This design was run with a modified .lib file in place of the original IHP SG13G2 PDK's. Gate delays, capacitances and power were changed (see the excerpt below), so these are not the results of the original IHP SG13G2. The PDK's .lef, .gds and wire RC files are unchanged.

===== src/rtl/pad_cond_pkg.sv =====
// Shared constants and types for the pad input conditioner.
// Optional build macro used by the block: PAD_COND_LEVEL_IRQ_EN
// (adds level-sensitive interrupt mode).
package pad_cond_pkg;

    localparam int NUM_PADS_DEF    = 8;
    localparam int CNT_W_DEF       = 8;
    localparam int SYNC_STAGES_DEF = 2;

    typedef logic [NUM_PADS_DEF-1:0] pad_vec_t;

    // Per-channel debounce state at the default counter width.
    typedef struct packed {
        logic                 stable;
        logic [CNT_W_DEF-1:0] cnt;
    } ch_state_t;

endpackage


===== src/rtl/pad_input_conditioner_if.sv =====
// Bus bundle between the pad conditioner and its environment.
//   pad_in / pad_is_input      : raw pad levels and their input-mode flags
//   debounce_limit             : shared debounce limit
//   irq_en_rise / irq_en_fall  : edge interrupt enables
//   irq_clear                  : write-1-to-clear strobes for irq_status
//   pad_filt, rise_pulse, fall_pulse, irq_status, irq : conditioner outputs
//   irq_level_mode / irq_level_pol : only with PAD_COND_LEVEL_IRQ_EN defined
// master = environment side, slave = conditioner side.
interface pad_input_conditioner_if #(
    parameter int NUM_PADS = 8,
    parameter int CNT_W    = 8
);
    logic [NUM_PADS-1:0] pad_in;
    logic [NUM_PADS-1:0] pad_is_input;
    logic [CNT_W-1:0]    debounce_limit;
    logic [NUM_PADS-1:0] irq_en_rise;
    logic [NUM_PADS-1:0] irq_en_fall;
    logic [NUM_PADS-1:0] irq_clear;
`ifdef PAD_COND_LEVEL_IRQ_EN
    logic [NUM_PADS-1:0] irq_level_mode;
    logic [NUM_PADS-1:0] irq_level_pol;
`endif
    logic [NUM_PADS-1:0] pad_filt;
    logic [NUM_PADS-1:0] rise_pulse;
    logic [NUM_PADS-1:0] fall_pulse;
    logic [NUM_PADS-1:0] irq_status;
    logic                irq;

    modport master (
`ifdef PAD_COND_LEVEL_IRQ_EN
        output irq_level_mode, irq_level_pol,
`endif
        output pad_in, pad_is_input, debounce_limit,
        output irq_en_rise, irq_en_fall, irq_clear,
        input  pad_filt, rise_pulse, fall_pulse, irq_status, irq
    );

    modport slave (
`ifdef PAD_COND_LEVEL_IRQ_EN
        input  irq_level_mode, irq_level_pol,
`endif
        input  pad_in, pad_is_input, debounce_limit,
        input  irq_en_rise, irq_en_fall, irq_clear,
        output pad_filt, rise_pulse, fall_pulse, irq_status, irq
    );

endinterface


===== src/rtl/pad_debounce_ch.sv =====
// One pad channel: synchroniser, debounce counter, stable level and
// registered edge pulses.
//   clk, rst    : core clock, synchronous active-high reset
//   pad_i       : asynchronous pad level
//   is_input_i  : 1 = pad in input mode; 0 holds the channel cleared
//   limit_i     : debounce limit (0 and 1 both mean no filtering)
//   filt_o      : debounced level
//   rise_o/fall_o     : registered one-cycle edge pulses
//   rise_d_o/fall_d_o : the same pulses one cycle early (next-state),
//                       so the parent can register status alongside them
module pad_debounce_ch #(
    parameter int CNT_W       = 8,
    parameter int SYNC_STAGES = 2   // 2..4
) (
    input  logic             clk,
    input  logic             rst,
    input  logic             pad_i,
    input  logic             is_input_i,
    input  logic [CNT_W-1:0] limit_i,
    output logic             filt_o,
    output logic             rise_o,
    output logic             fall_o,
    output logic             rise_d_o,
    output logic             fall_d_o
);

    typedef struct packed {
        logic             stable;
        logic [CNT_W-1:0] cnt;
    } cstate_t;

    logic [SYNC_STAGES-1:0] sync_q, sync_d;
    cstate_t                st_q, st_d;
    logic                   rise_q, rise_d;
    logic                   fall_q, fall_d;
    logic                   sync;
    logic [CNT_W-1:0]       lim_m1;

    always_comb begin
        sync   = sync_q[SYNC_STAGES-1];
        // Effective limit is max(limit,1); compare against L-1.
        lim_m1 = (limit_i == '0) ? '0 : limit_i - CNT_W'(1);
        sync_d = {sync_q[SYNC_STAGES-2:0], pad_i};
        st_d   = st_q;

        if (sync == st_q.stable) begin
            st_d.cnt = '0;
        end else if (st_q.cnt >= lim_m1) begin
            // ">=" lets a lowered limit accept a pending level at once.
            st_d.stable = sync;
            st_d.cnt    = '0;
        end else if (st_q.cnt != '1) begin
            st_d.cnt = st_q.cnt + CNT_W'(1);
        end

        rise_d = st_d.stable & ~st_q.stable;
        fall_d = ~st_d.stable & st_q.stable;

        // Output-mode pads: whole channel held cleared, no pulses, so
        // leaving input mode with stable=1 never produces a fall.
        if (!is_input_i) begin
            sync_d = '0;
            st_d   = '0;
            rise_d = 1'b0;
            fall_d = 1'b0;
        end
    end

    always_ff @(posedge clk) begin
        if (rst) begin
            sync_q <= '0;
            st_q   <= '0;
            rise_q <= 1'b0;
            fall_q <= 1'b0;
        end else begin
            sync_q <= sync_d;
            st_q   <= st_d;
            rise_q <= rise_d;
            fall_q <= fall_d;
        end
    end

    assign filt_o   = st_q.stable;
    assign rise_o   = rise_q;
    assign fall_o   = fall_q;
    assign rise_d_o = rise_d;
    assign fall_d_o = fall_d;

endmodule


===== src/rtl/pad_input_conditioner.sv =====
// Pad input conditioner: per-pad synchronise/debounce/edge detect, plus
// sticky interrupt status and one registered aggregated interrupt.
//   clk, rst : core clock, synchronous active-high reset
//   pad_if   : slave side of pad_input_conditioner_if (all pad/irq signals)
// Build macro: PAD_COND_LEVEL_IRQ_EN adds level-sensitive interrupt mode
// (irq_level_mode / irq_level_pol in the interface).
module pad_input_conditioner
    import pad_cond_pkg::*;
#(
    parameter int NUM_PADS    = NUM_PADS_DEF,
    parameter int CNT_W       = CNT_W_DEF,
    parameter int SYNC_STAGES = SYNC_STAGES_DEF
) (
    input logic                     clk,
    input logic                     rst,
    pad_input_conditioner_if.slave  pad_if
);

    logic [NUM_PADS-1:0] filt;
    logic [NUM_PADS-1:0] rise, fall;
    logic [NUM_PADS-1:0] rise_nx, fall_nx;
    logic [NUM_PADS-1:0] set_v;
    logic [NUM_PADS-1:0] status_q, status_d;
    logic                irq_q, irq_d;

    for (genvar g = 0; g < NUM_PADS; g++) begin : g_ch
        pad_debounce_ch #(
            .CNT_W       (CNT_W),
            .SYNC_STAGES (SYNC_STAGES)
        ) u_ch (
            .clk        (clk),
            .rst        (rst),
            .pad_i      (pad_if.pad_in[g]),
            .is_input_i (pad_if.pad_is_input[g]),
            .limit_i    (pad_if.debounce_limit),
            .filt_o     (filt[g]),
            .rise_o     (rise[g]),
            .fall_o     (fall[g]),
            .rise_d_o   (rise_nx[g]),
            .fall_d_o   (fall_nx[g])
        );
    end

    always_comb begin
        // Status is set from next-state pulses so it rises together with
        // the registered pulse outputs.
        set_v = (rise_nx & pad_if.irq_en_rise) | (fall_nx & pad_if.irq_en_fall);
`ifdef PAD_COND_LEVEL_IRQ_EN
        // Level pads ignore edge enables and re-set every cycle the
        // condition holds, so a clear only sticks once it goes false.
        set_v = (set_v & ~pad_if.irq_level_mode)
              | (pad_if.irq_level_mode & pad_if.pad_is_input
                 & ~(filt ^ pad_if.irq_level_pol));
`endif
        status_d = set_v | (status_q & ~pad_if.irq_clear);
        irq_d    = |status_q;
    end

    always_ff @(posedge clk) begin
        if (rst) begin
            status_q <= '0;
            irq_q    <= 1'b0;
        end else begin
            status_q <= status_d;
            irq_q    <= irq_d;
        end
    end

    assign pad_if.pad_filt   = filt;
    assign pad_if.rise_pulse = rise;
    assign pad_if.fall_pulse = fall;
    assign pad_if.irq_status = status_q;
    assign pad_if.irq        = irq_q;

endmodule


===== src/flat_wrapper.sv =====
// flat-port wrapper written by rule: the top's interface ports become plain ports
module pad_input_conditioner_flat import pad_cond_pkg::*;
#(
    parameter int NUM_PADS    = NUM_PADS_DEF,
    parameter int CNT_W       = CNT_W_DEF,
    parameter int SYNC_STAGES = SYNC_STAGES_DEF
)
  (clk, rst, pad_if_pad_in, pad_if_pad_is_input, pad_if_debounce_limit, pad_if_irq_en_rise, pad_if_irq_en_fall, pad_if_irq_clear, pad_if_pad_filt, pad_if_rise_pulse, pad_if_fall_pulse, pad_if_irq_status, pad_if_irq);
  pad_input_conditioner_if #(.NUM_PADS(NUM_PADS), .CNT_W(CNT_W)) pad_if_i ();
  input logic clk;
  input logic rst;
  input wire logic [$bits(pad_if_i.pad_in)-1:0] pad_if_pad_in;
  input wire logic [$bits(pad_if_i.pad_is_input)-1:0] pad_if_pad_is_input;
  input wire logic [$bits(pad_if_i.debounce_limit)-1:0] pad_if_debounce_limit;
  input wire logic [$bits(pad_if_i.irq_en_rise)-1:0] pad_if_irq_en_rise;
  input wire logic [$bits(pad_if_i.irq_en_fall)-1:0] pad_if_irq_en_fall;
  input wire logic [$bits(pad_if_i.irq_clear)-1:0] pad_if_irq_clear;
  output wire logic [$bits(pad_if_i.pad_filt)-1:0] pad_if_pad_filt;
  output wire logic [$bits(pad_if_i.rise_pulse)-1:0] pad_if_rise_pulse;
  output wire logic [$bits(pad_if_i.fall_pulse)-1:0] pad_if_fall_pulse;
  output wire logic [$bits(pad_if_i.irq_status)-1:0] pad_if_irq_status;
  output wire logic [$bits(pad_if_i.irq)-1:0] pad_if_irq;
  assign pad_if_i.pad_in = pad_if_pad_in;
  assign pad_if_i.pad_is_input = pad_if_pad_is_input;
  assign pad_if_i.debounce_limit = pad_if_debounce_limit;
  assign pad_if_i.irq_en_rise = pad_if_irq_en_rise;
  assign pad_if_i.irq_en_fall = pad_if_irq_en_fall;
  assign pad_if_i.irq_clear = pad_if_irq_clear;
  assign pad_if_pad_filt = pad_if_i.pad_filt;
  assign pad_if_rise_pulse = pad_if_i.rise_pulse;
  assign pad_if_fall_pulse = pad_if_i.fall_pulse;
  assign pad_if_irq_status = pad_if_i.irq_status;
  assign pad_if_irq = pad_if_i.irq;
  pad_input_conditioner #(.NUM_PADS(NUM_PADS), .CNT_W(CNT_W), .SYNC_STAGES(SYNC_STAGES)) u_core (.clk(clk), .rst(rst), .pad_if(pad_if_i));
endmodule

===== config.mk =====
export PLATFORM = ihp-sg13g2
export DESIGN_NAME = pad_input_conditioner_flat
export DESIGN_NICKNAME = d
export VERILOG_FILES = /design/src/rtl/pad_cond_pkg.sv /design/src/rtl/pad_input_conditioner_if.sv /design/src/rtl/pad_debounce_ch.sv /design/src/rtl/pad_input_conditioner.sv /design/src/flat_wrapper.sv
export SDC_FILE = /design/constraint.sdc
export NUM_CORES = 1
export LEC_CHECK = 0
export BUFFER_PORTS_ARGS = -buffer_cell sg13g2_buf_1
export CORE_UTILIZATION = 50
export CTS_CLUSTER_DIAMETER = 50
export DETAILED_ROUTE_END_ITERATION = 12
export GPL_ROUTABILITY_DRIVEN = 0
export LIB_FILES = /design/modified/sg13g2_stdcell_typ_1p20V_25C.lib
export PLACE_DENSITY = 0.7
export SLEW_MARGIN = 20
export SYNTH_ARGS = -nofsm -noshare
export SYNTH_HDL_FRONTEND = slang
export SYNTH_SLANG_ARGS = --single-unit

===== constraint.sdc =====
create_clock -name clk -period 6.9 [get_ports clk]
set_input_delay 1.035 -clock clk [delete_from_list [all_inputs] [get_ports clk]]
set_output_delay 1.035 -clock clk [all_outputs]
set_load 0.01 [all_outputs]

===== ihp-sg13g2_excerpts/config.mk =====
# Excerpt of ihp-sg13g2/config.mk
# The design's config.mk overrides what is set with ?=.
export DONT_USE_CELLS += \
sg13g2_lgcp_1 \
sg13g2_sighold \
sg13g2_slgcp_1 \
sg13g2_dfrbp_2
export MIN_ROUTING_LAYER    ?= Metal2
export MAX_ROUTING_LAYER    ?= Metal5

===== ihp-sg13g2_excerpts/tech.lef =====
# Excerpt of ihp-sg13g2/lef/sg13g2_tech.lef
LAYER Metal1
  TYPE ROUTING ;
  DIRECTION HORIZONTAL ;
  PITCH 0.42 ;
  WIDTH 0.16 ;
END Metal1
LAYER Metal2
  TYPE ROUTING ;
  DIRECTION VERTICAL ;
  PITCH 0.48 ;
  WIDTH 0.20 ;
END Metal2
LAYER Metal3
  TYPE ROUTING ;
  DIRECTION HORIZONTAL ;
  PITCH 0.42 ;
  WIDTH 0.20 ;
END Metal3
LAYER Metal4
  TYPE ROUTING ;
  DIRECTION VERTICAL ;
  PITCH 0.48 ;
  WIDTH 0.20 ;
END Metal4
LAYER Metal5
  TYPE ROUTING ;
  DIRECTION HORIZONTAL ;
  PITCH 0.42 ;
  WIDTH 0.20 ;
END Metal5
# Excerpt of ihp-sg13g2/lef/sg13g2_stdcell.lef
SITE CoreSite
  CLASS CORE ;
  SIZE 0.48 BY 3.78 ;
END CoreSite

===== ihp-sg13g2_excerpts/setRC.tcl =====
# Excerpt of ihp-sg13g2/setRC.tcl
# Resistance in kohm and capacitance in pF, per um of wire. Final timing uses extracted values instead.
set_layer_rc -layer Metal2 -resistance 2.53519E-03 -capacitance 1.69121E-04
set_layer_rc -layer Metal3 -resistance 1.54329E-03 -capacitance 1.82832E-04
set_layer_rc -layer Metal4 -resistance 6.31424E-04 -capacitance 1.66454E-04
set_layer_rc -layer Metal5 -resistance 6.84051E-04 -capacitance 8.57431E-05
set_wire_rc -signal -resistance 2.07259E-03 -capacitance 1.73072E-04
set_wire_rc -clock -resistance 2.48603E-03 -capacitance 1.44812E-04

===== ihp-sg13g2_excerpts/modified/cells.lib =====
/* modified .lib (not the original values) */
/* Excerpt of the modified library that the flow read. Cells: for some kinds of gate, the type with
   the most instances after synthesis. It also covers part of the worst setup path after synthesis.
   Delay tables are given for some arcs of that path, cut to the rows and columns near its slews and
   loads. Where several tables fit an arc's edges, the slowest sets its delay; tables that set no
   delay on this path are left out. The other tables are samples, cut to their first index points.
   Other cells, attributes and tables are omitted. */
/* /design/modified/sg13g2_stdcell_typ_1p20V_25C.lib (modified) */
library (sg13g2_stdcell_typ_1p20V_25C) {
  delay_model : table_lookup;
  capacitive_load_unit (1,pf);
  leakage_power_unit : "1pW";
  time_unit : "1ns";
  voltage_unit : "1V";
  input_threshold_pct_fall : 50;
  input_threshold_pct_rise : 50;
  nom_voltage : 1.2;
  output_threshold_pct_fall : 50;
  output_threshold_pct_rise : 50;
  slew_lower_threshold_pct_fall : 20;
  slew_lower_threshold_pct_rise : 20;
  slew_upper_threshold_pct_fall : 80;
  slew_upper_threshold_pct_rise : 80;
  power_lut_template (POWER_7x7ds1) {
    variable_1 : input_transition_time;
    variable_2 : total_output_net_capacitance;
  }
  lu_table_template (TIMING_DELAY_7x7ds1) {
    variable_1 : input_net_transition;
    variable_2 : total_output_net_capacitance;
  }
  power_lut_template (passive_POWER_7x1ds1) {
    variable_1 : input_transition_time;
  }
  cell (sg13g2_a21oi_1) {
    area : 9.072;
    cell_leakage_power : 67.5414;
    pin (Y) {
      direction : "output";
      function : "!((A1*A2)+B1)";
    }
    pin (A1) {
      direction : "input";
      capacitance : 0.00349615;
      rise_capacitance : 0.00346367;
      fall_capacitance : 0.00352863;
    }
    pin (A2) {
      direction : "input";
      capacitance : 0.00353741;
      rise_capacitance : 0.00359115;
      fall_capacitance : 0.00348367;
    }
    pin (B1) {
      direction : "input";
      capacitance : 0.00333882;
      rise_capacitance : 0.00342061;
      fall_capacitance : 0.00325704;
    }
  }
  cell (sg13g2_a221oi_1) {
    area : 14.5152;
    pin (Y) {
      direction : "output";
      function : "!((A1*A2)+(B1*B2)+C1)";
      timing () {
        related_pin : "C1";
        timing_sense : negative_unate;
        timing_type : combinational;
        when : "(!A1 * !A2 * B1 * !B2)";
        cell_rise (TIMING_DELAY_7x7ds1) {
          index_1 ("0.0186, 0.0966, 0.174");
          index_2 ("0.001, 0.0234");
          values ( \
            "0.0541435, 0.202818", \
            "0.0794177, 0.23156", \
            "0.0972699, 0.2601" \
          );
        }
      }
    }
    pin (A1) {
      direction : "input";
      capacitance : 0.0034412;
      rise_capacitance : 0.00341185;
      fall_capacitance : 0.00347055;
    }
    pin (A2) {
      direction : "input";
      capacitance : 0.00348287;
      rise_capacitance : 0.00353888;
      fall_capacitance : 0.00342686;
    }
    pin (B1) {
      direction : "input";
      capacitance : 0.00339245;
      rise_capacitance : 0.0033828;
      fall_capacitance : 0.00340211;
    }
    pin (B2) {
      direction : "input";
      capacitance : 0.00350388;
      rise_capacitance : 0.00357889;
      fall_capacitance : 0.00342889;
    }
    pin (C1) {
      direction : "input";
      capacitance : 0.00331284;
      rise_capacitance : 0.00340271;
      fall_capacitance : 0.00322298;
    }
  }
  cell (sg13g2_and2_1) {
    area : 9.072;
    cell_leakage_power : 60.5484;
    pin (X) {
      direction : "output";
      function : "(A*B)";
      timing () {
        related_pin : "A";
        timing_sense : positive_unate;
        timing_type : combinational;
        cell_rise (TIMING_DELAY_7x7ds1) {
          index_1 ("0.0186, 0.0966");
          index_2 ("0.001, 0.0234, 0.039");
          values ( \
            "0.0716013, 0.145889, 0.193088", \
            "0.106366, 0.181705, 0.228822" \
          );
        }
      }
    }
    pin (A) {
      direction : "input";
      capacitance : 0.00350873;
      rise_capacitance : 0.00351123;
      fall_capacitance : 0.00350622;
    }
    pin (B) {
      direction : "input";
      capacitance : 0.00349985;
      rise_capacitance : 0.00357351;
      fall_capacitance : 0.00342618;
    }
  }
  cell (sg13g2_buf_1) {
    area : 7.2576;
    cell_leakage_power : 65.087;
    pin (X) {
      direction : "output";
      function : "A";
    }
    pin (A) {
      direction : "input";
      capacitance : 0.00262553;
      rise_capacitance : 0.00265957;
      fall_capacitance : 0.0025915;
    }
  }
  cell (sg13g2_buf_8) {
    area : 23.5872;
    pin (X) {
      direction : "output";
      function : "A";
      timing () {
        related_pin : "A";
        timing_sense : positive_unate;
        timing_type : combinational;
        cell_fall (TIMING_DELAY_7x7ds1) {
          index_1 ("0.0186, 0.0966");
          index_2 ("0.001, 0.1872");
          values ( \
            "0.0951916, 0.194162", \
            "0.151299, 0.252096" \
          );
        }
      }
    }
    pin (A) {
      direction : "input";
      capacitance : 0.0099363;
      rise_capacitance : 0.0101023;
      fall_capacitance : 0.00977036;
    }
  }
  cell (sg13g2_dfrbpq_1) {
    area : 48.9888;
    cell_leakage_power : 188.891;
    pin (Q) {
      direction : "output";
      function : "IQ";
      timing () {
        related_pin : "CLK";
        timing_sense : non_unate;
        timing_type : rising_edge;
        cell_rise (TIMING_DELAY_7x7ds1) {
          index_1 ("0.0186, 0.0966, 0.174");
          index_2 ("0.001, 0.0234, 0.039");
          values ( \
            "0.157875, 0.223772, 0.267521", \
            "0.195822, 0.262299, 0.306165", \
            "0.221748, 0.288102, 0.331958" \
          );
        }
      }
    }
    pin (CLK) {
      direction : "input";
      capacitance : 0.00290816;
      rise_capacitance : 0.00311782;
      fall_capacitance : 0.00266357;
      internal_power () {
        rise_power (passive_POWER_7x1ds1) {
          index_1 ("0.0186, 0.0966");
          values ( \
            "0.0192214, 0.0185493" \
          );
        }
      }
    }
    pin (D) {
      direction : "input";
      capacitance : 0.0014906;
      rise_capacitance : 0.00148001;
      fall_capacitance : 0.00150121;
    }
    pin (RESET_B) {
      direction : "input";
      capacitance : 0.00534099;
      rise_capacitance : 0.00535142;
      fall_capacitance : 0.0053323;
    }
    ff (IQ,IQN) {
      clear : "RESET_B'";
      clocked_on : "CLK";
      next_state : "D";
    }
  }
  cell (sg13g2_inv_1) {
    area : 5.4432;
    cell_leakage_power : 30.8716;
    pin (Y) {
      direction : "output";
      function : "!(A)";
      timing () {
        related_pin : "A";
        timing_sense : negative_unate;
        timing_type : combinational;
        cell_rise (TIMING_DELAY_7x7ds1) {
          index_1 ("0.0186, 0.0966");
          index_2 ("0.001, 0.0234, 0.039");
          values ( \
            "0.0304358, 0.125647, 0.189643", \
            "0.0589534, 0.188521, 0.255066" \
          );
        }
      }
    }
    pin (A) {
      direction : "input";
      capacitance : 0.00318287;
      rise_capacitance : 0.00324031;
      fall_capacitance : 0.00312544;
    }
  }
  cell (sg13g2_mux2_1) {
    area : 18.144;
    cell_leakage_power : 98.5356;
    pin (X) {
      direction : "output";
      function : "(!S*A0)+(S*A1)";
      timing () {
        related_pin : "S";
        timing_sense : negative_unate;
        timing_type : combinational;
        when : "(A0 * !A1)";
        cell_fall (TIMING_DELAY_7x7ds1) {
          index_1 ("0.0186, 0.0966");
          index_2 ("0.001, 0.0234");
          values ( \
            "0.151082, 0.223106", \
            "0.187471, 0.259417" \
          );
        }
      }
    }
    pin (A0) {
      direction : "input";
      capacitance : 0.00333666;
      rise_capacitance : 0.00338761;
      fall_capacitance : 0.0032857;
    }
    pin (A1) {
      direction : "input";
      capacitance : 0.00346153;
      rise_capacitance : 0.00351228;
      fall_capacitance : 0.00341078;
    }
    pin (S) {
      direction : "input";
      capacitance : 0.00606037;
      rise_capacitance : 0.00611591;
      fall_capacitance : 0.00600484;
    }
  }
  cell (sg13g2_nand2_1) {
    area : 7.2576;
    cell_leakage_power : 43.8726;
    pin (Y) {
      direction : "output";
      function : "!(A*B)";
      timing () {
        related_pin : "A";
        timing_sense : negative_unate;
        timing_type : combinational;
        cell_rise (TIMING_DELAY_7x7ds1) {
          index_1 ("0.0186, 0.0966");
          index_2 ("0.001, 0.0234, 0.039");
          values ( \
            "0.0270344, 0.103364, 0.154814", \
            "0.0520097, 0.15412, 0.207406" \
          );
        }
      }
    }
    pin (A) {
      direction : "input";
      capacitance : 0.00314566;
      rise_capacitance : 0.00319113;
      fall_capacitance : 0.0031002;
    }
    pin (B) {
      direction : "input";
      capacitance : 0.00324615;
      rise_capacitance : 0.00337467;
      fall_capacitance : 0.00311762;
    }
  }
  cell (sg13g2_nor2_1) {
    area : 7.2576;
    cell_leakage_power : 45.6079;
    pin (Y) {
      direction : "output";
      function : "!(A+B)";
      internal_power () {
        related_pin : "B";
        rise_power (POWER_7x7ds1) {
          index_1 ("0.0186, 0.0966, 0.174");
          index_2 ("0.001, 0.0234");
          values ( \
            "0.00302731, 0.00359354", \
            "0.00291426, 0.00325026", \
            "0.00312309, 0.00322028" \
          );
        }
      }
    }
    pin (A) {
      direction : "input";
      capacitance : 0.00364882;
      rise_capacitance : 0.00361462;
      fall_capacitance : 0.00368302;
    }
    pin (B) {
      direction : "input";
      capacitance : 0.00350287;
      rise_capacitance : 0.00359132;
      fall_capacitance : 0.00341441;
    }
  }
  cell (sg13g2_nor2_2) {
    area : 10.8864;
    pin (Y) {
      direction : "output";
      function : "!(A+B)";
      timing () {
        related_pin : "B";
        timing_sense : negative_unate;
        timing_type : combinational;
        cell_fall (TIMING_DELAY_7x7ds1) {
          index_1 ("0.3294, 0.6408");
          index_2 ("0.001, 0.0234");
          values ( \
            "0.0781456, 0.193957", \
            "0.0977425, 0.261288" \
          );
        }
      }
    }
    pin (A) {
      direction : "input";
      capacitance : 0.00696398;
      rise_capacitance : 0.00690912;
      fall_capacitance : 0.00701885;
    }
    pin (B) {
      direction : "input";
      capacitance : 0.00672518;
      rise_capacitance : 0.00690134;
      fall_capacitance : 0.00654901;
    }
  }
  cell (sg13g2_o21ai_1) {
    area : 9.072;
    cell_leakage_power : 73.4512;
    pin (Y) {
      direction : "output";
      function : "!((A1+A2)*B1)";
      timing () {
        related_pin : "A1";
        timing_sense : negative_unate;
        timing_type : combinational;
        cell_rise (TIMING_DELAY_7x7ds1) {
          index_1 ("0.0186, 0.0966");
          index_2 ("0.001, 0.0234, 0.039");
          values ( \
            "0.0989254, 0.330968, 0.489856", \
            "0.141115, 0.378927, 0.538235" \
          );
        }
      }
      internal_power () {
        related_pin : "B1";
        rise_power (POWER_7x7ds1) {
          index_1 ("0.0186, 0.0966, 0.174");
          index_2 ("0.001, 0.0234");
          values ( \
            "0.00253743, 0.0033069", \
            "0.00230764, 0.00295326", \
            "0.0025298, 0.00273652" \
          );
        }
      }
    }
    pin (A1) {
      direction : "input";
      capacitance : 0.00421444;
      rise_capacitance : 0.00433023;
      fall_capacitance : 0.00409865;
    }
    pin (A2) {
      direction : "input";
      capacitance : 0.00417575;
      rise_capacitance : 0.00440942;
      fall_capacitance : 0.00394207;
    }
    pin (B1) {
      direction : "input";
      capacitance : 0.00401204;
      rise_capacitance : 0.00412453;
      fall_capacitance : 0.00389955;
    }
  }
  cell (sg13g2_or2_1) {
    area : 9.072;
    cell_leakage_power : 43.6601;
    pin (X) {
      direction : "output";
      function : "(A+B)";
    }
    pin (A) {
      direction : "input";
      capacitance : 0.00266625;
      rise_capacitance : 0.00265604;
      fall_capacitance : 0.00267645;
    }
    pin (B) {
      direction : "input";
      capacitance : 0.00248089;
      rise_capacitance : 0.00253688;
      fall_capacitance : 0.00242489;
    }
  }
  cell (sg13g2_or4_1) {
    area : 14.5152;
    pin (X) {
      direction : "output";
      function : "(A+B+C+D)";
      timing () {
        related_pin : "B";
        timing_sense : positive_unate;
        timing_type : combinational;
        cell_fall (TIMING_DELAY_7x7ds1) {
          index_1 ("0.0186, 0.0966, 0.174");
          index_2 ("0.001, 0.0234, 0.039");
          values ( \
            "0.190391, 0.281671, 0.32497", \
            "0.218244, 0.309688, 0.353177", \
            "0.23904, 0.331125, 0.37486" \
          );
        }
      }
    }
    pin (A) {
      direction : "input";
      capacitance : 0.00279488;
      rise_capacitance : 0.0028091;
      fall_capacitance : 0.00278065;
    }
    pin (B) {
      direction : "input";
      capacitance : 0.00269692;
      rise_capacitance : 0.00273483;
      fall_capacitance : 0.00265902;
    }
    pin (C) {
      direction : "input";
      capacitance : 0.00266154;
      rise_capacitance : 0.0027166;
      fall_capacitance : 0.00260649;
    }
    pin (D) {
      direction : "input";
      capacitance : 0.00257287;
      rise_capacitance : 0.0026855;
      fall_capacitance : 0.00246025;
    }
  }
  cell (sg13g2_tiehi) {
    area : 7.2576;
    cell_leakage_power : 29.6137;
    pin (L_HI) {
      direction : "output";
      function : "1";
    }
  }
  cell (sg13g2_xnor2_1) {
    area : 14.5152;
    cell_leakage_power : 122.703;
    pin (Y) {
      direction : "output";
      function : "!(A^B)";
      timing () {
        related_pin : "A";
        timing_sense : non_unate;
        timing_type : combinational;
        cell_rise (TIMING_DELAY_7x7ds1) {
          index_1 ("0.0186, 0.0966");
          index_2 ("0.001, 0.0234, 0.039");
          values ( \
            "0.0761545, 0.260981, 0.386886", \
            "0.114713, 0.306016, 0.432431" \
          );
        }
      }
    }
    pin (A) {
      direction : "input";
      capacitance : 0.00702724;
      rise_capacitance : 0.00706873;
      fall_capacitance : 0.00698575;
    }
    pin (B) {
      direction : "input";
      capacitance : 0.00636039;
      rise_capacitance : 0.00638701;
      fall_capacitance : 0.00633376;
    }
  }
}

Results with the modified .lib:
Use of the excerpt's cells after synthesis --
Cells by type:
- dfrbpq_1 | count 113, area 5535.7 µm²
- o21ai_1 | count 77, area 698.5 µm²
- nor2_1 | count 70, area 508.0 µm²
- nand2_1 | count 66, area 479.0 µm²
- inv_1 | count 65, area 353.8 µm²
- buf_1 | count 64, area 464.5 µm²
- a21oi_1 | count 52, area 471.7 µm²
- and2_1 | count 47, area 426.4 µm²
- xnor2_1 | count 29, area 420.9 µm²
- a221oi_1 | count 28, area 406.4 µm²
- mux2_1 | count 6, area 108.9 µm²
- or2_1 | count 5, area 45.4 µm²
- buf_8 | count 4, area 94.3 µm²
- or4_1 | count 4, area 58.1 µm²
- nor2_2 | count 2, area 21.8 µm²
- tiehi | count 1, area 7.3 µm²
- types not in the excerpt (19) | count 265, area 2824.2 µm²
- all cells | count 898, area 12925.0 µm²

Cell delays on the worst setup path before layout --
OpenSTA, ideal clock, no wires.
Launch: path kind input to register, arrival at the input port 1.0350 ns
Arc by arc:
- buf_8 | arc A->X, edges fall->fall, input transition 0.0000 ns, load capacitance 0.0433 pF, cell delay 0.1042 ns
- or4_1 | arc B->X, edges fall->fall, input transition 0.0469 ns, load capacitance 0.0098 pF, cell delay 0.2363 ns
- buf_8 | arc A->X, edges fall->fall, input transition 0.0669 ns, load capacitance 0.0395 pF, cell delay 0.1506 ns
- buf_16 | arc A->X, edges fall->fall, input transition 0.0479 ns, load capacitance 0.0431 pF, cell delay 0.1277 ns
- nor3_2 | arc C->Y, edges fall->rise, input transition 0.0377 ns, load capacitance 0.0399 pF, cell delay 0.2956 ns
- nor2_2 | arc B->Y, edges rise->fall, input transition 0.3650 ns, load capacitance 0.0041 pF, cell delay 0.0972 ns
- o21ai_1 | arc A1->Y, edges fall->rise, input transition 0.0816 ns, load capacitance 0.0133 pF, cell delay 0.2626 ns
- a21o_1 | arc A1->X, edges rise->rise, input transition 0.2481 ns, load capacitance 0.0036 pF, cell delay 0.1498 ns
- a21oi_1 | arc A2->Y, edges rise->fall, input transition 0.0328 ns, load capacitance 0.0032 pF, cell delay 0.0521 ns
- a221oi_1 | arc C1->Y, edges fall->rise, input transition 0.0579 ns, load capacitance 0.0136 pF, cell delay 0.1518 ns
- buf_8 | arc A->X, edges rise->rise, input transition 0.2114 ns, load capacitance 0.0376 pF, cell delay 0.2144 ns
- mux2_1 | arc S->X, edges rise->fall, input transition 0.0611 ns, load capacitance 0.0015 pF, cell delay 0.1725 ns
End of the path: arrival 3.0498 ns, data required time 6.7760 ns, slack 3.7262 ns

Results with the modified .lib:
==> summary.txt <==
Power and ir drop
  • Worst VDD drop: 4.35 mV
  • PD cells: around 180 nW/µm²
  • Leak: between 300 and 400 nW

Worst hold path
  • Worst Hold Endpoint: u_core.g_ch[0].u_ch.sync_q[1]$_SDFF_PP0_
  • Beginning of the worst hold path: u_core.g_ch[0].u_ch.sync_q[0]$_SDFF_PP0_
  • HP Class: reg2reg
  • Hold Crit Depth: 1

Floorplan
  • Die H: 196 µm
  • Num tapcells: 0
  • # rows: between 40 and 50
  • Die Wd: 196 µm
  • Die area: 38300 µm²
  • I/O pin cnt: 83
  • Starting Density: just over 50%
  • Core box area: between 20000 and 30000 µm²

Route
  • Detailed-route vias per instance: around 5.8
  • Vias: 6396
  • Post-route ant nets: 0
  • Final WL: 25.3 mm
  • WL Metal2: about 13 mm
  • Length of routed Metal4 wiring: just over 900 µm
  • WL Metal3: between 10 and 15 mm
  • Pre-Repair DR Iteration Count: 5
  • Avg WL per Cell: 22.9 µm
  • DR iter-0 viols: ~430
  • DR DRC count: 0

Yosys
  • Sequential area share after synthesis: 42.8%
  • Synth Cell Area: about 13000 µm²
  • Post-synthesis cell count: ~900
  • Avg Cell Area, Syn: ~14 µm²
  • Largest family of logic cells by synthesized area: simple AND/OR/NAND/NOR gates
  • XOR/XNOR share of the synthesized area: 4.16%
  • Yosys top cell area share: ~43%
  • Mux cell area share after synthesis: less than 1%
  • Synth Flop Type: dfrbpq_1
  • Synth area leaders: dfrbpq_1 43%, o21ai_1 5.4%, nor2_1 3.9%, nand2_1 3.7%, a21oi_1 3.6%
  • Simple-Gate Fraction of Synth Area: between 20 and 30%
  • Warnings from Yosys: 1
  • Cell taking the most area after synthesis: dfrbpq_1
  • Complex-gate fraction of the synthesized area: 15.4%
  • Yosys reg bits: ~110
  • Number of distinct library cells after synthesis: 35

Layout
  • Design area: 15500 µm²
  • Final net count: approximately 1100
  • Synth-to-Final Area Change: 19.5%
  • N_diodes: 0
  • Layout cell share with drive strength beyond 1: under 10%

STA
  • Fmax: around 260 MHz
  • Setup Skew: about 0.0072 ns
  • Hold Vio Cnt, Final: 0
  • RSZ-0062 raised after global routing: no
  • Crit path time final: about 3.8 ns
  • Max-fanout violation count: 1
  • Fin crit share: between 50% and 60%
  • Final setup fails: 0
  • Fin. max-slew vios: 0
  • Final worst slack: between 3 and 4 ns
  • Setup TNS: 0 ns
  • Slew margin rel.: just over 70%
  • Worst-Margin Slew: 0.701 ns

Clocking
  • # clock sinks: between 100 and 150
  • Latest clock arrival within the worst-skew pair: 0.64 ns
  • Hold-fix buffer count after cts: 0
  • H-tree levels: 5
  • Root buffer cell: buf_8
  • CTS Buffer Depth: 3
  • CTS tree: built
  • Clk slew on worst S/H paths: 0.04 ns
  • CTS buffer count: 49
  • Setup repair bufs after CTS: 0
  • Post-CTS sizing: 0

Worst setup path
  • Most frequent CP cell: buf_1
  • CP Max Fanout: 8
  • RR Startpoint: u_core.g_ch[3].u_ch.st_q[0]$_SDFFE_PP0P_
  • WP depth: 12
  • Slowest stage cell, crit path: nor4_2
  • Crit. Startpoint: pad_if_debounce_limit[2]
  • Critical path launch point type: input pin
  • Crit path buffers/inverters: 4
  • Req. time, crit path: 7.42 ns
  • R2R setup slack: between 4 and 5 ns
  • Crit end category: flop
  • CP cell instances: buf_1 -> buf_1 -> nor4_2 -> buf_1 -> nor2_1 -> o21ai_1 -> a221oi_1 -> o21ai_1 -> a221oi_1 -> nor3_1 -> buf_1 -> mux2_1
  • R2R cell count: 9
  • Reg2reg end: u_core.g_ch[3].u_ch.filt_o$_SDFF_PP0_
  • CP delay by family, top: buffers and inverters
  • Crit Path Class: in2reg
  • Crit path DAT: about 4.3 ns
  • Largest stage delay on the critical path: ~0.60 ns

Placed design
  • Worst slack, placed: 2.52 ns
  • Post-placement cell area: 13800 µm²
  • Half-perimeter wire length after detailed placement: 19.4 mm
  • IO Port Bufs: 82

Global routing
  • Largest net degree at the start of global routing: 17
  • Global Route Usage Sum: a little under a tenth
  • Vias in the first global route: approximately 6400
  • GRT Residual Overflow: 0
  • First-pass GRT wire length: between 40 and 50 mm
  • Initial antenna violation count: 0

Outcome
  • Status: complete, but fails checks
  • Failing checks: fanout limit

Job
  • Max Cap Viol: 0
[metrics by stage]
| step | utilization, % | std cells | power [mW] | hold WS, ns |
|---|---|---|---|---|
| global route | 60.7 | 1104 | 2.91 | 0.275 |
| finish | 60.7 | 1104 | 2.85 | 0.267 |
| global placement | 54.3 | 1040 | 1.64 | 0.257 |
| CTS | 60.7 | 1104 | 2.86 | 0.270 |
| detailed placement | 54.3 | 1040 | 1.64 | 0.260 |
| floorplan | - | 1010 | 1.62 | 0.255 |
[worst max-delay path by stage]
| stage | to | slack (ns) |
|---|---|---|
| after global placement | u_core.g_ch[5].u_ch.st_q[5]$_SDFFE_PP0P_ | 2.57 |
| final | u_core.g_ch[3].u_ch.filt_o$_SDFF_PP0_ | 3.08 |
| after detailed placement | u_core.g_ch[3].u_ch.filt_o$_SDFF_PP0_ | 2.52 |
| after floorplan | u_core.g_ch[0].u_ch.filt_o$_SDFF_PP0_ | 3.73 |
| after CTS | u_core.g_ch[3].u_ch.filt_o$_SDFF_PP0_ | 3.17 |
| after global routing | u_core.g_ch[7].u_ch.st_q[6]$_SDFFE_PP0P_ | 2.88 |
[cells in the mapped netlist (11+ instances only)]
library cell and instances:
nor2_1 70, buf_1 64, nor2b_1 34, o21ai_1 77, nand3_1 46, and3_1 14, xnor2_1 29, a221oi_1 28
nand2b_1 23, dfrbpq_1 113, inv_1 65, a21oi_1 52, nand2_1 66, a22oi_1 22, and2_1 47, nor4_1 11
nor3_1 47, buf_2 11, a21o_1 11
[report_power, final]
group | total [mW] | switching (mW) | internal [mW]
clock network | 1.23 | 0.293 | 0.935
registers | 1.54 | 0.00101 | 1.54
logic | 0.0790 | 0.0498 | 0.0291
total | 2.85 | 0.344 | 2.51
[state kept, by name, indices dropped and copies added (netlist names)]
signal                    flops
u_core.pad_if.irq_status      8
u_core.g_ch.u_ch.sync_q      16
u_core.g_ch.u_ch.rise_o       8
u_core.g_ch.u_ch.filt_o       8
u_core.g_ch.u_ch.st_q        64
u_core.g_ch.u_ch.fall_o       8
u_core.pad_if.irq             1
[placed cells by master, fill, tap and decap left out, types with 9 or more instances in the layout]
cell type / netlist / layout
nand2_1: 66 / 66
buf_1: 64 / 113
buf_2: 11 / 15
buf_16: 1 / 16
nor2b_1: 34 / 34
xnor2_1: 29 / 29
dfrbpq_1: 113 / 113
nand3b_1: 9 / 9
a21o_1: 11 / 11
a221oi_1: 28 / 28
buf_8: 4 / 33
tiehi: 1 / 113
nor4_1: 11 / 11
and3_1: 14 / 14
o21ai_1: 77 / 77
a22oi_1: 22 / 22
nand2b_1: 23 / 23
a21oi_1: 52 / 52
nand3_1: 46 / 46
nor2_1: 70 / 70
inv_1: 65 / 65
nor3_1: 47 / 47
and2_1: 47 / 47
[kinds of logic (layout without fill, tap and decap cells)]
logic type / after synthesis / after routing
simple gates: 401 / 401
compound gates: 192 / 192
buf+inv: 148 / 242
flops: 113 / 113
xor+xnor: 37 / 37
mux: 6 / 6
other cells: 1 / 113
[final cells by class]
type,instances,area (µm²)
Fill cell,1397,10000
Multi-Input combinational cell,636,6280
Sequential cell,113,5540
Clock buffer,64,1640
Timing Repair Buffer,113,820
Tie cell,113,820
Inverter,65,354
[routing by layer]
| layer | up-vias | share of wire (%) | global-route usage (%) |
|---|---|---|---|
| Metal5 | - | 0.19 | 0 |
| Metal4 | 5 | 3.6 | 0.0463 |
| Metal3 | 150 | 45 | 14.3 |
| Metal2 | 2808 | 52 | 22.6 |
| Metal1 | 3433 | - | - |
No activity file was read; power rests on OpenSTA's default activity.
